File: config.mk
export PLATFORM = ihp-sg13g2
export DESIGN_NAME = alu_operand_sequencer
export DESIGN_NICKNAME = d
export VERILOG_FILES = /design/src/rtl/alu_pkg.sv /design/src/rtl/alu_regfile.sv /design/src/rtl/alu_operand_sequencer.sv
export SDC_FILE = /design/constraint.sdc
export NUM_CORES = 1
export LEC_CHECK = 0
export BUFFER_PORTS_ARGS = -buffer_cell sg13g2_buf_2
export CORE_ASPECT_RATIO = 0.6
export CORE_MARGIN = 25
export CORE_UTILIZATION = 50
export CTS_CLUSTER_DIAMETER = 100
export DETAILED_ROUTE_END_ITERATION = 16
export PLACE_DENSITY_LB_ADDON = 0.3
export SETUP_SLACK_MARGIN = 0.02
export SYNTH_ARGS = -nofsm -noshare
export SYNTH_HDL_FRONTEND = slang
export SYNTH_SLANG_ARGS = --single-unit
File: constraint.sdc
create_clock -name clk -period 2 [get_ports clk]
set_input_delay 0.2 -clock clk [delete_from_list [all_inputs] [get_ports clk]]
set_output_delay 0.2 -clock clk [all_outputs]
set_load 0.05 [all_outputs]
File: src/rtl/alu_pkg.sv
// Shared constants and types for the ALU operand sequencer:
// opcodes, FSM states and status-flag bit positions.
package alu_pkg;

    localparam int REG_AW = 2;

    localparam logic [1:0] OP_ADD = 2'b00;
    localparam logic [1:0] OP_MUL = 2'b01;
    localparam logic [1:0] OP_DIV = 2'b10;
    localparam logic [1:0] OP_RSV = 2'b11;

    typedef enum logic [1:0] {
        IDLE = 2'd0,
        EXEC = 2'd1,
        WB   = 2'd2
    } state_t;

    localparam int FLG_N = 3;
    localparam int FLG_Z = 2;
    localparam int FLG_C = 1;
    localparam int FLG_V = 0;

endpackage

File: src/rtl/alu_regfile.sv
// Small register file: two operand read ports, one debug read port,
// and two write ports where the writeback port wins over the external port.
module alu_regfile
    import alu_pkg::*;
#(
    parameter int WIDTH = 3,
    parameter int NREGS = 4
) (
    input  logic              clk,
    input  logic              rst,
    input  logic              i_wb_en,
    input  logic [REG_AW-1:0] i_wb_addr,
    input  logic [WIDTH:0]    i_wb_data,
    input  logic              i_ext_en,
    input  logic [REG_AW-1:0] i_ext_addr,
    input  logic [WIDTH:0]    i_ext_data,
    input  logic [REG_AW-1:0] i_ra_addr,
    output logic [WIDTH:0]    o_ra_data,
    input  logic [REG_AW-1:0] i_rb_addr,
    output logic [WIDTH:0]    o_rb_data,
    input  logic [REG_AW-1:0] i_dbg_addr,
    output logic [WIDTH:0]    o_dbg_data
);

    logic [WIDTH:0] r_regs [NREGS];

    always_ff @(posedge clk) begin
        if (rst) begin
            // NOTE: the array is tiny and architecturally visible after reset, so every entry is cleared.
            for (int i = 0; i < NREGS; i++) r_regs[i] <= '0;
        end else begin
            for (int i = 0; i < NREGS; i++) begin
                if (i_wb_en && i_wb_addr == REG_AW'(i))
                    r_regs[i] <= i_wb_data;
                else if (i_ext_en && i_ext_addr == REG_AW'(i))
                    r_regs[i] <= i_ext_data;
            end
        end
    end

    assign o_ra_data  = r_regs[i_ra_addr];
    assign o_rb_data  = r_regs[i_rb_addr];
    assign o_dbg_data = r_regs[i_dbg_addr];

endmodule

File: src/rtl/alu_operand_sequencer.sv
// Issue/writeback stage for the 2-bit-opcode ALU: reads operands, drives the ALU,
// then writes the result and flags back one cycle later.
module alu_operand_sequencer
    import alu_pkg::*;
#(
    parameter int WIDTH = 3,
    parameter int NREGS = 4
) (
    input  logic              clk,
    input  logic              rst,
    input  logic              cmd_valid,
    output logic              cmd_ready,
    input  logic [1:0]        cmd_op,
    input  logic [REG_AW-1:0] cmd_ra,
    input  logic [REG_AW-1:0] cmd_rb,
    input  logic [REG_AW-1:0] cmd_rd,
    input  logic              cmd_ci,
    input  logic              wr_en,
    input  logic [REG_AW-1:0] wr_addr,
    input  logic [WIDTH:0]    wr_data,
    input  logic [REG_AW-1:0] rd_addr,
    output logic [WIDTH:0]    rd_data,
    output logic [WIDTH:0]    alu_a,
    output logic [WIDTH:0]    alu_b,
    output logic [1:0]        alu_op,
    output logic              alu_ci,
    input  logic [WIDTH:0]    alu_out,
    input  logic              alu_neg,
    input  logic              alu_zero,
    input  logic              alu_carry,
    input  logic              alu_ovf,
    output logic [3:0]        flags,
    output logic              done,
    output logic              err
);

    state_t            r_state;
    logic              r_cmd_ready;
    logic [WIDTH:0]    r_alu_a;
    logic [WIDTH:0]    r_alu_b;
    logic [1:0]        r_alu_op;
    logic              r_alu_ci;
    logic [REG_AW-1:0] r_rd;
    logic [3:0]        r_flags;
    logic              r_done;
    logic              r_err;

    logic [WIDTH:0]    w_ra_data;
    logic [WIDTH:0]    w_rb_data;
    logic              w_accept;
    logic              w_reject;
    logic              w_wb_en;

    assign w_accept = cmd_valid && r_cmd_ready;
    assign w_reject = (cmd_op == OP_RSV) || (cmd_op == OP_DIV && w_rb_data == '0);
    assign w_wb_en  = (r_state == WB);

    alu_regfile #(
        .WIDTH (WIDTH),
        .NREGS (NREGS)
    ) u_regfile (
        .clk        (clk),
        .rst        (rst),
        .i_wb_en    (w_wb_en),
        .i_wb_addr  (r_rd),
        .i_wb_data  (alu_out),
        .i_ext_en   (wr_en),
        .i_ext_addr (wr_addr),
        .i_ext_data (wr_data),
        .i_ra_addr  (cmd_ra),
        .o_ra_data  (w_ra_data),
        .i_rb_addr  (cmd_rb),
        .o_rb_data  (w_rb_data),
        .i_dbg_addr (rd_addr),
        .o_dbg_data (rd_data)
    );

    // The ALU operand lines are themselves the operand latches, so they
    // hold their last values whenever no command is in flight.
    always_ff @(posedge clk) begin
        if (rst) begin
            r_state     <= IDLE;
            r_cmd_ready <= 1'b1;
            r_alu_a     <= '0;
            r_alu_b     <= '0;
            r_alu_op    <= OP_ADD;
            r_alu_ci    <= 1'b0;
            r_rd        <= '0;
            r_flags     <= '0;
            r_done      <= 1'b0;
            r_err       <= 1'b0;
        end else begin
            r_done <= 1'b0;
            r_err  <= 1'b0;
            case (r_state)
                IDLE: begin
                    if (w_accept) begin
                        if (w_reject) begin
                            r_err <= 1'b1;
                        end else begin
                            r_alu_a     <= w_ra_data;
                            r_alu_b     <= w_rb_data;
                            r_alu_op    <= cmd_op;
                            r_alu_ci    <= cmd_ci;
                            r_rd        <= cmd_rd;
                            r_cmd_ready <= 1'b0;
                            r_state     <= EXEC;
                        end
                    end
                end
                EXEC: r_state <= WB;
                WB: begin
                    r_flags[FLG_N] <= alu_neg;
                    r_flags[FLG_Z] <= alu_zero;
                    r_flags[FLG_C] <= alu_carry;
                    r_flags[FLG_V] <= alu_ovf;
                    r_done         <= 1'b1;
                    r_cmd_ready    <= 1'b1;
                    r_state        <= IDLE;
                end
                default: begin
                    r_cmd_ready <= 1'b1;
                    r_state     <= IDLE;
                end
            endcase
        end
    end

    assign cmd_ready = r_cmd_ready;
    assign alu_a     = r_alu_a;
    assign alu_b     = r_alu_b;
    assign alu_op    = r_alu_op;
    assign alu_ci    = r_alu_ci;
    assign flags     = r_flags;
    assign done      = r_done;
    assign err       = r_err;

endmodule

**Word level (Yosys, flattened, before mapping)**

Memories as Yosys holds them, arrays and structs flattened. A register that Yosys moved wholly into a read port is not among the register bits.
Cells that the tools add are included.

- Register bits: 18
- Latch bits: 0
- RAM bits: 16
- ROM bits: 0
- Output and inout port bits: 22
- Logic and storage cells: 99
- Memories: 1

- Add/sub/neg operators: 0
- Multiply operators: 0
- Div/mod/pow operators: 0
- $lt $le $gt $ge: 0
- Equal/unequal tests: 12
- Shift-type cells: 0
- Muxes and demuxes: 46
- Bitwise logic cells: 12
- Reduce and logical (&&, ||, !) cells: 19

Memories:

| name | words | bits a word | rd ports | clocked after memory_dff | wr ports | RTL line | RTL |
|---|---|---|---|---|---|---|---|
| u_regfile.r_regs | 4 | 4 | 3 | 1 | 4 | alu_regfile.sv:25 | `logic [WIDTH:0] r_regs [NREGS];` |

Operators by type and width:

| kind | count |
|---|---|
| 1-bit two-way mux | 34 |
| 4-bit two-way mux | 8 |
| 2-bit == test (second input constant) | 7 |
| 1-bit logical AND | 10 |
| 1-bit OR | 8 |
| 2-bit by 1-bit == test with 1-bit output (second input constant) | 3 |
| 2-bit logical NOT | 3 |
| 3-bit AND reduction | 2 |
| 4-bit logical NOT | 1 |
| 2-bit two-way mux | 2 |
| 2-bit inequality test (second input constant) | 2 |
| 1-bit inverter | 4 |
| 2-bit case mux with 2 select lines | 1 |
| 3-bit OR reduction | 1 |
| 1-bit case mux with 2 select lines | 1 |
| 2-bit AND reduction | 1 |
| 1-bit logical OR | 1 |

**Depth between registers and ports, before layout**

Gate-level depths: netlist of run 1.

- Depth in word-level cells: 7
- Gate-level depth with buffers: 7

**By module**

Synthesis of run 1 repeated with hierarchy kept, for this count alone.

- Cells, all modules: 207
- Area total of the unflattened synthesis: 3870.0 um^2

Modules (own cells, without submodules):

| module | instances | cells an instance | area an instance (um^2) |
|---|---|---|---|
| alu_regfile | 1 | 107 | 1995.7 |
| alu_operand_sequencer | 1 | 100 | 1874.3 |

**Least setup slack after synthesis of run 1**

Ideal clock, no wire load.

- Kind: input to register
- Start point: input cmd_rb[0]
- End point: register r_alu_a[1] (netlist: alu_a[1]), read port of u_regfile.r_regs
- Setup time: 0.117 ns
- Arrival: 1.190 ns
- Required time: 1.883 ns
- Slack: 0.693 ns
- Stages: 7
- Cell sequence: buf_8 mux4_1 nor4_2 o21ai_1 buf_4 mux2_1 and2_1

- Longest elaborated chain between the ends: 6

Ends and longest elaborated chain:

| what | RTL line | RTL |
|---|---|---|
| start, declared | alu_operand_sequencer.sv:15 | `input logic [REG_AW-1:0] cmd_rb,` |
| memory 4 x 4 bit | n/a |  |
| 4-bit logical NOT | alu_operand_sequencer.sv:55 | `assign w_reject = (cmd_op == OP_RSV) \|\| (cmd_op == OP_DIV && w_rb_data == '0);` |
| 1-bit logical AND | alu_operand_sequencer.sv:55 |  |
| 1-bit logical OR | alu_operand_sequencer.sv:55 |  |
| 1-bit inverter (no source line) | n/a |  |
| 3-bit AND reduction (no source line) | n/a |  |
| end, declared | alu_operand_sequencer.sv:39 | `logic [WIDTH:0] r_alu_a;` |

No other way between the ends.
A chain may end at the register's enable or synchronous reset.

**Worst setup path after layout of run 1**

- Start point: register r_state[1]
- End point: register r_alu_b[3] (netlist: alu_b[3])

- Longest elaborated chain between the ends: 2

Ends and longest elaborated chain:

| what | RTL line | RTL |
|---|---|---|
| start, declared | alu_operand_sequencer.sv:37 | `state_t r_state;` |
| start signal, assigned | alu_operand_sequencer.sv:82 | `r_state <= IDLE;` |
| start signal, assigned | alu_operand_sequencer.sv:107 | `r_state <= EXEC;` |
| start signal, assigned | alu_operand_sequencer.sv:111 | `EXEC: r_state <= WB;` |
| 2-bit logical NOT | alu_operand_sequencer.sv:95 | `case (r_state)` |
| 3-bit AND reduction (no source line) | n/a |  |
| end signal, assigned | alu_operand_sequencer.sv:102 | `r_alu_b <= w_rb_data;` |
| end, declared | alu_operand_sequencer.sv:40 | `logic [WIDTH:0] r_alu_b;` |

No other way between the ends.

==> results of run 1 <==
[routing by layer]
layer | vias to the layer above | GRT usage, % | share of wire, %
Metal5 | - | 0 | 0
Metal4 | 0 | 0 | 1.6
Metal3 | 21 | 9.376 | 48
Metal2 | 715 | 12.66 | 51
Metal1 | 898 | - | -
[synthesized netlist by cell type]
master | n | area, µm²
and2_1 | 11 | 99.79
mux4_1 | 12 | 457.2
nor2_1 | 11 | 79.83
nor2b_1 | 3 | 27.22
o21ai_1 | 2 | 18.14
mux2_1 | 10 | 181.4
nand4_1 | 2 | 21.77
or2_1 | 2 | 18.14
and4_1 | 1 | 14.52
buf_8 | 1 | 23.59
nand2_1 | 44 | 319.3
and3_1 | 1 | 12.70
a21oi_1 | 7 | 63.50
nor4_1 | 4 | 43.55
nor3_1 | 9 | 81.65
nand3_1 | 2 | 18.14
buf_4 | 1 | 14.52
buf_1 | 5 | 36.29
inv_1 | 7 | 38.10
nor4_2 | 1 | 21.77
nand3b_1 | 2 | 25.40
dfrbpq_1 | 38 | 1862
a221oi_1 | 1 | 14.52
nand2b_1 | 1 | 9.072
a22oi_1 | 16 | 173.6
tiehi | 1 | 7.258
[critical path: stages, from the launching register on]
cell,delay (ns)
dfrbpq_1,0.22
nor2_1,0.14
nand4_1,0.19
o21ai_1,0.32
buf_1,0.27
mux2_1,0.20
and2_1,0.08
[kinds of logic after synthesis]
logic type             count (synthesis)
AOI/OAI and AO/OA                     26
buffers and inverters                 14
DFF                                   38
muxes                                 22
other                                  1
and+or+nand+nor                       94
[cells in the final DEF (no fill, tap or decap), drive strengths merged, types with 3 or more instances in the layout]
master  count
nor3        9
buf        64
mux4       12
nor2       11
and2       11
nand2      44
mux2       10
inv         9
a21oi       7
nor2b       3
nor4        5
a22oi      16
dfrbpq     38
tiehi      38
[worst paths after layout]
kind / start / endpoint / slack, ns / cells past startpoint
min reg2reg: flags[3] / flags[3] / 0.30 / 2
max reg2reg: r_state[1] / alu_b[3] / 0.47 / 6
max: r_state[1] / alu_b[3] / 0.47 / 6
min: alu_neg / flags[3] / 0.14 / 3
[power by group through the flow]
| stage | Sequential (µW) | Clock, µW | Combinational [µW] |
|---|---|---|---|
| after global placement | 1090 | 0 | 176 |
| after global routing | 1080 | 385 | 192 |
| after detailed placement | 1090 | 0 | 178 |
| final | 1080 | 345 | 180 |
| after floorplan | 1100 | 0 | 110 |
| after CTS | 1080 | 354 | 178 |
[cell type report]
type | count | area [µm²] | share of cell area, %
Inverter | 7 | 38.10 | 0.8451
Tie cell | 38 | 275.8 | 6.117
Clock inverter | 2 | 10.89 | 0.2414
Multi-Input combinational cell | 142 | 1702 | 37.75
Sequential cell | 38 | 1862 | 41.29
Timing Repair Buffer | 55 | 489.9 | 10.87
Clock buffer | 9 | 130.6 | 2.897
[sequential cells by signal, indices dropped and copies added, names as in the netlist]
name / flops
u_regfile.r_regs: 16
alu_a: 4
alu_b: 4
flags: 4
alu_op: 2
r_rd: 2
r_state: 2
alu_ci: 1
cmd_ready: 1
done: 1
err: 1
[per-stage QoR]
| step | utilization [%] | setup WS [ns] |
|---|---|---|
| 6_report | 63.83 | 0.4685 |
| 5_1_grt | 63.83 | 0.3809 |
| 4_1_cts | 63.83 | 0.4801 |
| 3_5_place_dp | 61.83 | 0.3933 |
| 3_3_place_gp | 61.83 | 0.4280 |
| 2_1_floorplan | - | 0.6933 |
==> impl_metrics.yaml, run 1 <==
timing:
  maxSlewViolCount: 0
  finalClockSkew_ns: 0.006808
  rsz0062_at_grt: "false"
  setup_viol: 0
  finalCritPeriodShare_pct: 76.58
  whs_ns: 0.1351
  worst_pin_slew_ns: 0.3858
  finalHoldViolations: 0
  final.min_clock_period_ns: 1.532
  fanout_violations: 0
  clock.fmax_ghz: 0.6529
  fin_tns_setup_ns: 0
  slew_headroom_pct: 84.61
floorplan:
  num_tap_cells: 0
  die_area_um2: 18730
  start_util_pct: 52.14
  die_x_um: 160.8
  dieHeight_um: 116.5
  row_count: 17
  coreArea_um2: 7063
  io_pins: 51
power:
  irDropWorstVdd_mv: 3.175
  seqPwrFrac_pct: 67.3
  comb_power_share_pct: 11.2
  internal-power_uw: 1312
  switching_power_uw: 290.8
  clockPowerShare_pct: 21.5
  p_per_area_nw_per_um2: 355.6
  totalPowerFinal_uw: 1603
  p_leak_uw: 0.1788
  sw_frac_of_total_pct: 18.14
clocking:
  insertion_delay_ns: 0.23
  cts-root-buf: "buf_4"
  clkTransAtPathRegs_ns: 0.05
  cts.sinks: 38
  postCtsSetupBuffers: 0
  cts_tree: "done"
  clock_path_buffers: 2
  postCtsHoldBufs: 0
  cts_buffers: 9
  cts_resized: 0
  htreeDepth: 3
placed_design:
  place_hpwl_um: 6096
  gp_congestion: 0.5059
  portBuffers: 50
  dpl_cell_area_um2: 4367
  dp.cells: 280
logic_synthesis:
  synthSimpleGateAreaFrac_pct: 21.53
  synthDistinctLibCells: 26
  netlist_area_um2: 3683
  synth_comb_area_leader: "simple AND/OR/NAND/NOR gates"
  synth_mux_area_share_pct: 17.34
  ys_ff_latch: 38
  synth-compound-area-share_pct: 7.325
  syn_inst: 195
  synthXorXnorAreaFrac_pct: 0
  seq_area_frac_synth_pct: 50.55
  avgSynthCellArea_um2: 18.89
  synth_warnings: 1
route:
  wl_metal2_um: 3766
  wl_metal4_um: 116
  drc_errors: 0
  num_vias: 1634
  viasPerCell: 5.615
  wl_um: 7439
  routed-wl-metal3_um: 3555
  wl_per_cell_um: 25.56
  drt_pass1_iterations: 4
  drt_iter0_markers: 108
  ant_nets: 0
setup_path:
  critPathMaxFanout: 8
  cp-start-kind: "flop"
  critPathRequiredTime_ns: 2.12
  critPathKind: "flop to flop"
  critical_path_arrival_ns: 1.65
  end_kind: "flop"
layout:
  fill_cells: 370
  instances_no_fill: 291
  syn_to_final_growth_pct: 22.41
  antennaDiodeCount: 0
  drive_gt1_share_pct: 20.62
  fin_nets: 320
  design_area_um2: 4509
grt:
  grt-ovfl-total: 0
  grtUsageTotal_pct: 5.423
  grt_pass1_vias: 1688
  grt_pass1_wl_um: 11040
  grt_start_max_net_pins: 9
  antenna_found_initial: 0
hold_path:
  hp-class: "primary input to flop"
run_status:
  status: "complete, no violations"
flow_run:
  cap_violations: 0
(Power assumes the default switching activity.)
==> inputs of run 2 (changes only) <==
ABC_AREA = 1   (was default)
clock period = 1.5 ns   (was 2 ns; I/O delays follow)
==> impl_metrics.yaml, run 2 <==
layout:
  largest-register: "u_regfile.r_regs"
  syn_to_final_growth_pct: 21.86
  design_area_um2: 4844
  final_util_pct: 65.99
  fin_nets: 430
  final-seq-area_um2: 1862
  multi_input_area_um2: 1800
  layout_common_cells: "nand2_1 (65), buf_2 (50), nor2_1 (46)"
  final_common_cell: "nand2_1"
  largest_reg_flops: 16
  drive_gt1_share_pct: 16.46
  antennaDiodeCount: 0
  fill_cells: 404
placed_design:
  portBuffers: 50
  dpl_cell_area_um2: 4703
  place_hpwl_um: 7587
  pre_cts_ws_ns: 0.1778
  gp_congestion: 0.4958
setup_path:
  end_kind: "flop"
  critical_path_arrival_ns: 1.36
  cp-start-kind: "flop"
  critPathRequiredTime_ns: 1.61
  critPathKind: "flop to flop"
  critPathMaxFanout: 8
  ff2ff_setup_slack_ns: 0.24
logic_synthesis:
  netlist_area_um2: 3975
  avgSynthCellArea_um2: 13.39
  synth_warnings: 1
  synth_top_cell_area_share_pct: 46.84
  synth_commonest_cells: "nand2_1 (65), nor2_1 (46), dfrbpq_1 (38)"
  synth_most_common_cell: "nand2_1"
  seq_area_frac_synth_pct: 46.84
  syn_inst: 297
  synth_ff_type: "dfrbpq_1"
  synth_top_area_cell: "dfrbpq_1"
  ys_ff_latch: 38
  synth_top_cells_by_area: "dfrbpq_1 (47%), nand2_1 (12%), nor2_1 (8.4%)"
  synthDistinctLibCells: 22
grt:
  grt_start_max_net_pins: 9
  grt-ovfl-total: 0
  grtUsageTotal_pct: 6.792
  grt_pass1_wl_um: 14650
  antenna_found_initial: 0
  grt_pass1_vias: 2340
timing:
  slew_headroom_pct: 86.09
  setup_viol: 0
  finalHoldViolations: 0
  finalClockSkew_ns: 0.004338
  fanout_violations: 0
  whs_ns: 0.1190
  final.min_clock_period_ns: 1.256
  maxSlewViolCount: 0
  finalCritPeriodShare_pct: 83.72
  clock.fmax_ghz: 0.7963
  rsz0062_at_grt: "false"
  fin_tns_setup_ns: 0
  setup_ws_ns: 0.2442
  worst_pin_slew_ns: 0.3488
clocking:
  postCtsSetupBuffers: 0
  cts_tree: "done"
  insertion_delay_ns: 0.23
  clkTransAtPathRegs_ns: 0.04
  cts-root-buf: "buf_4"
  cts_resized: 0
  cts_buffers: 9
  cts.sinks: 38
  htreeDepth: 3
  postCtsHoldBufs: 0
  clock_path_buffers: 2
route:
  drt_pass1_iterations: 4
  viasPerCell: 5.496
  wl_um: 9322
  drt_iter0_markers: 191
  wl_per_cell_um: 23.25
  ant_nets: 0
  drc_errors: 0
  num_vias: 2204
floorplan:
  die_area_um2: 19660
  coreArea_um2: 7341
  io_pins: 51
  dieHeight_um: 119.1
  start_util_pct: 54.15
  num_tap_cells: 0
  row_count: 17
  die_x_um: 165.1
power:
  irDropWorstVdd_mv: 3.864
  seqPwrFrac_pct: 64.4
  p_leak_uw: 0.1734
  internal-power_uw: 1788
  p_per_area_nw_per_um2: 474.2
  sw_frac_of_total_pct: 22.18
  clockPowerShare_pct: 20.2
  comb_power_share_pct: 15.4
  switching_power_uw: 509.5
run_status:
  status: "complete, no violations"
flow_run:
  cap_violations: 0
hold_path:
  hp-class: "primary input to flop"
-- run 2: cell types whose count changed after synthesis, moves of 3 or more --
| cell | previous run | this run |
|---|---|---|
| a21oi_1 | 7 | 17 |
| a22oi_1 | 16 | 20 |
| and2_1 | 11 | 2 |
| inv_1 | 7 | 34 |
| mux2_1 | 10 | 0 |
| mux4_1 | 12 | 0 |
| nand2_1 | 44 | 65 |
| nand2_2 | 0 | 3 |
| nand3_1 | 2 | 18 |
| nand3b_1 | 2 | 5 |
| nor2_1 | 11 | 46 |
| nor4_1 | 4 | 0 |
| o21ai_1 | 2 | 20 |
-- run 2: path summary, 6_finish.rpt --
kind                          startpoint       end  cells after the start
setup reg to reg  u_regfile.r_regs[2][2]    alu_ci                     12
hold reg to reg                 flags[0]  flags[0]                      2
setup / recovery  u_regfile.r_regs[2][2]    alu_ci                     12
hold / removal                  alu_zero  flags[2]                      3
-- run 2: worst max-delay path: stages (launching register included) --
cell and delay [ns]:
dfrbpq_1 0.21, inv_1 0.09, nor2_1 0.10, nor2_1 0.06, nor2_1 0.10, nor2_1 0.05
nand2_1 0.04, nand2_2 0.05, nand2_2 0.08, nand2_2 0.16, inv_4 0.09, nor2_1 0.04
nor2_1 0.07
-- run 2: power by group through the flow --
stage                     Clock [µW]  Combinational, µW  Sequential, µW
after floorplan                    0                171            1550
after global placement             0                343            1490
after detailed placement           0                350            1500
after CTS                        469                352            1480
after global routing             517                390            1480
final                            464                354            1480
-- run 2: area by class of cell --
cell class              instances  share of cell area (%)
tie cells                      38                   5.693
flip-flops and latches         38                   38.43
multi-input cells             213                   37.15
clock inverters                 2                  0.2247
clock buffers                   9                   2.697
repair buffers                 65                   11.61
inverters                      36                   4.195
-- run 2: logic make-up after synthesis --
logic type             Yosys count  synth area share (%)
other                            1                0.1826
AO/OA/AOI/OAI                   57                 13.90
buffers and inverters           45                 7.715
AND/OR/NAND/NOR                156                 31.36
flip-flops                      38                 46.84
-- run 2: metal layers --
metal | vias to the layer above | track usage (%) | wire length (µm)
Metal2 | 996 | 15.40 | 4663
Metal4 | 0 | 0 | 141
Metal1 | 1172 | - | -
Metal5 | - | 0 | 0
Metal3 | 36 | 12.09 | 4518
-- run 2: stage by stage --
stage               total power (µW)  instances
finish                          2297        401
global route                    2391        401
CTS                             2300        401
detailed placement              1846        390
global placement                1837        390
floorplan                       1724        334
==> inputs of run 3 (changes only) <==
ABC_AREA = 0   (was 1)
clock period = 1.2 ns   (was 1.5 ns; I/O delays follow)
==> impl_metrics.yaml, run 3 (synthesized netlist as in run 1, its figures left out) <==
run_status:
  status: "complete, no violations"
setup_path:
  cp_cell_sequence: "mux4_1, nor4_2, o21ai_1, buf_2, mux2_1, and2_1"
  critPathKind: "flop to flop"
  reg2reg_depth: 6
  critPathRequiredTime_ns: 1.31
  end_kind: "flop"
  cp-start-kind: "flop"
  crit_path_start: "u_regfile.r_regs[2][0]"
  ff2ff_setup_slack_ns: 0.04
  r2r-end: "r_rd[1]"
  r2r_start: "u_regfile.r_regs[2][0]"
  critPathMaxStageDelay_ns: 0.21
  critical_path_arrival_ns: 1.27
  critPathMaxFanout: 5
  crit_end: "r_rd[1]"
  critPathSlowestCell: "mux4_1"
clocking:
  cts-root-buf: "buf_4"
  insertion_delay_ns: 0.23
  cts_buffers: 9
  cts.sinks: 38
  clkTransAtPathRegs_ns: 0.05
  cts_tree: "done"
  clock_path_buffers: 2
  htreeDepth: 3
route:
  wl_um: 8261
  num_vias: 1753
  wl_per_cell_um: 25.58
  viasPerCell: 5.427
  ant_nets: 0
  drc_errors: 0
  drt_iter0_markers: 139
  drt_pass1_iterations: 4
grt:
  grtUsageTotal_pct: 5.883
  antenna_found_initial: 0
  grt_pass1_vias: 1862
  grt-ovfl-total: 0
  grt_pass1_wl_um: 12200
  grt_start_max_net_pins: 9
hold_path:
  whs_path_depth: 3
  hp-class: "primary input to flop"
floorplan:
  num_tap_cells: 0
  dieHeight_um: 116.5
  start_util_pct: 52.14
  die_x_um: 160.8
  coreArea_um2: 7063
  row_count: 17
  io_pins: 51
  die_area_um2: 18730
timing:
  rsz0062_at_grt: "true"
  final.min_clock_period_ns: 1.160
  fanout_violations: 0
  finalCritPeriodShare_pct: 96.70
  maxSlewViolCount: 0
  finalHoldViolations: 0
  clock.fmax_ghz: 0.8617
  setup_viol: 0
  whs_ns: 0.05625
  worst_pin_slew_ns: 0.2924
  finalClockSkew_ns: 0.007730
  slew_headroom_pct: 88.34
  setup_ws_ns: 0.03957
layout:
  largest-register: "u_regfile.r_regs"
  syn_to_final_growth_pct: 30.94
  antennaDiodeCount: 0
  final_util_pct: 68.28
  layout_common_cells: "buf_2 (52), nand2_1 (44), tiehi (38)"
  fin_nets: 347
  final_common_cell: "buf_2"
  drive_gt1_share_pct: 24.77
  largest_reg_flops: 16
placed_design:
  place_hpwl_um: 6608
  pre_cts_ws_ns: -0.04041
  portBuffers: 50
  gp_congestion: 0.5068
flow_run:
  cap_violations: 0
power:
  irDropWorstVdd_mv: 4.288
  p_leak_uw: 0.1645
  p_per_area_nw_per_um2: 572.3
## run 3: how the worst min path moves through the flow
stage / startpoint / end
detailed placement: flags[0] / flags[0]
global placement: flags[0] / flags[0]
CTS: alu_zero / flags[2]
global route: alu_ovf / flags[0]
floorplan: alu_out[0] / u_regfile.r_regs[0][0]
finish: alu_zero / flags[2]
## run 3: final cells by class
class / instances / area [µm²]
clock inverter: 2 / 10.89
timing repair buffer: 82 / 696.7
clock buffer: 14 / 166.9
multi-input combinational: 142 / 1756
fill: 343 / 2241
inverter: 7 / 38.10
sequential: 38 / 1878
tie: 38 / 275.8
## run 3: report_power, final
group          switching [µW]  internal, µW
Combinational             180           159
Clock                     298           326
Sequential               24.2          1770
## run 3: repair_timing
item,CTS,global route
setup endpoints to repair,4,21
gates resized for setup,1,16
pin swaps,0,4
hold buffers,0,0
gates cloned,0,0
setup buffers,0,6
## run 3: per-layer routing
metal | track usage [%] | wire length (µm) | up-vias
Metal4 | 0 | 96 | 8
Metal1 | - | - | 956
Metal2 | 13.69 | 4305 | 757
Metal3 | 9.874 | 3749 | 32
Metal5 | 0.3364 | 109 | -
## run 3: critical path: cells and delay by family, from the launching register on
kind | cells | cell delay, ns
flip-flops | 1 | 0.20
buffers and inverters | 1 | 0.12
AO/OA/AOI/OAI | 1 | 0.11
multiplexers | 2 | 0.35
AND/OR/NAND/NOR | 2 | 0.25
## run 3: metrics by stage
step	instance area (µm²)	cells	power, µW	setup TNS [ns]
final	4823	323	2760	0
after global placement	4531	301	2131	-0.09509
after global routing	4823	323	2855	-0.4068
after CTS	4719	317	2753	0
after floorplan	3975	232	2026	-0.02208
after detailed placement	4531	301	2137	-0.3356
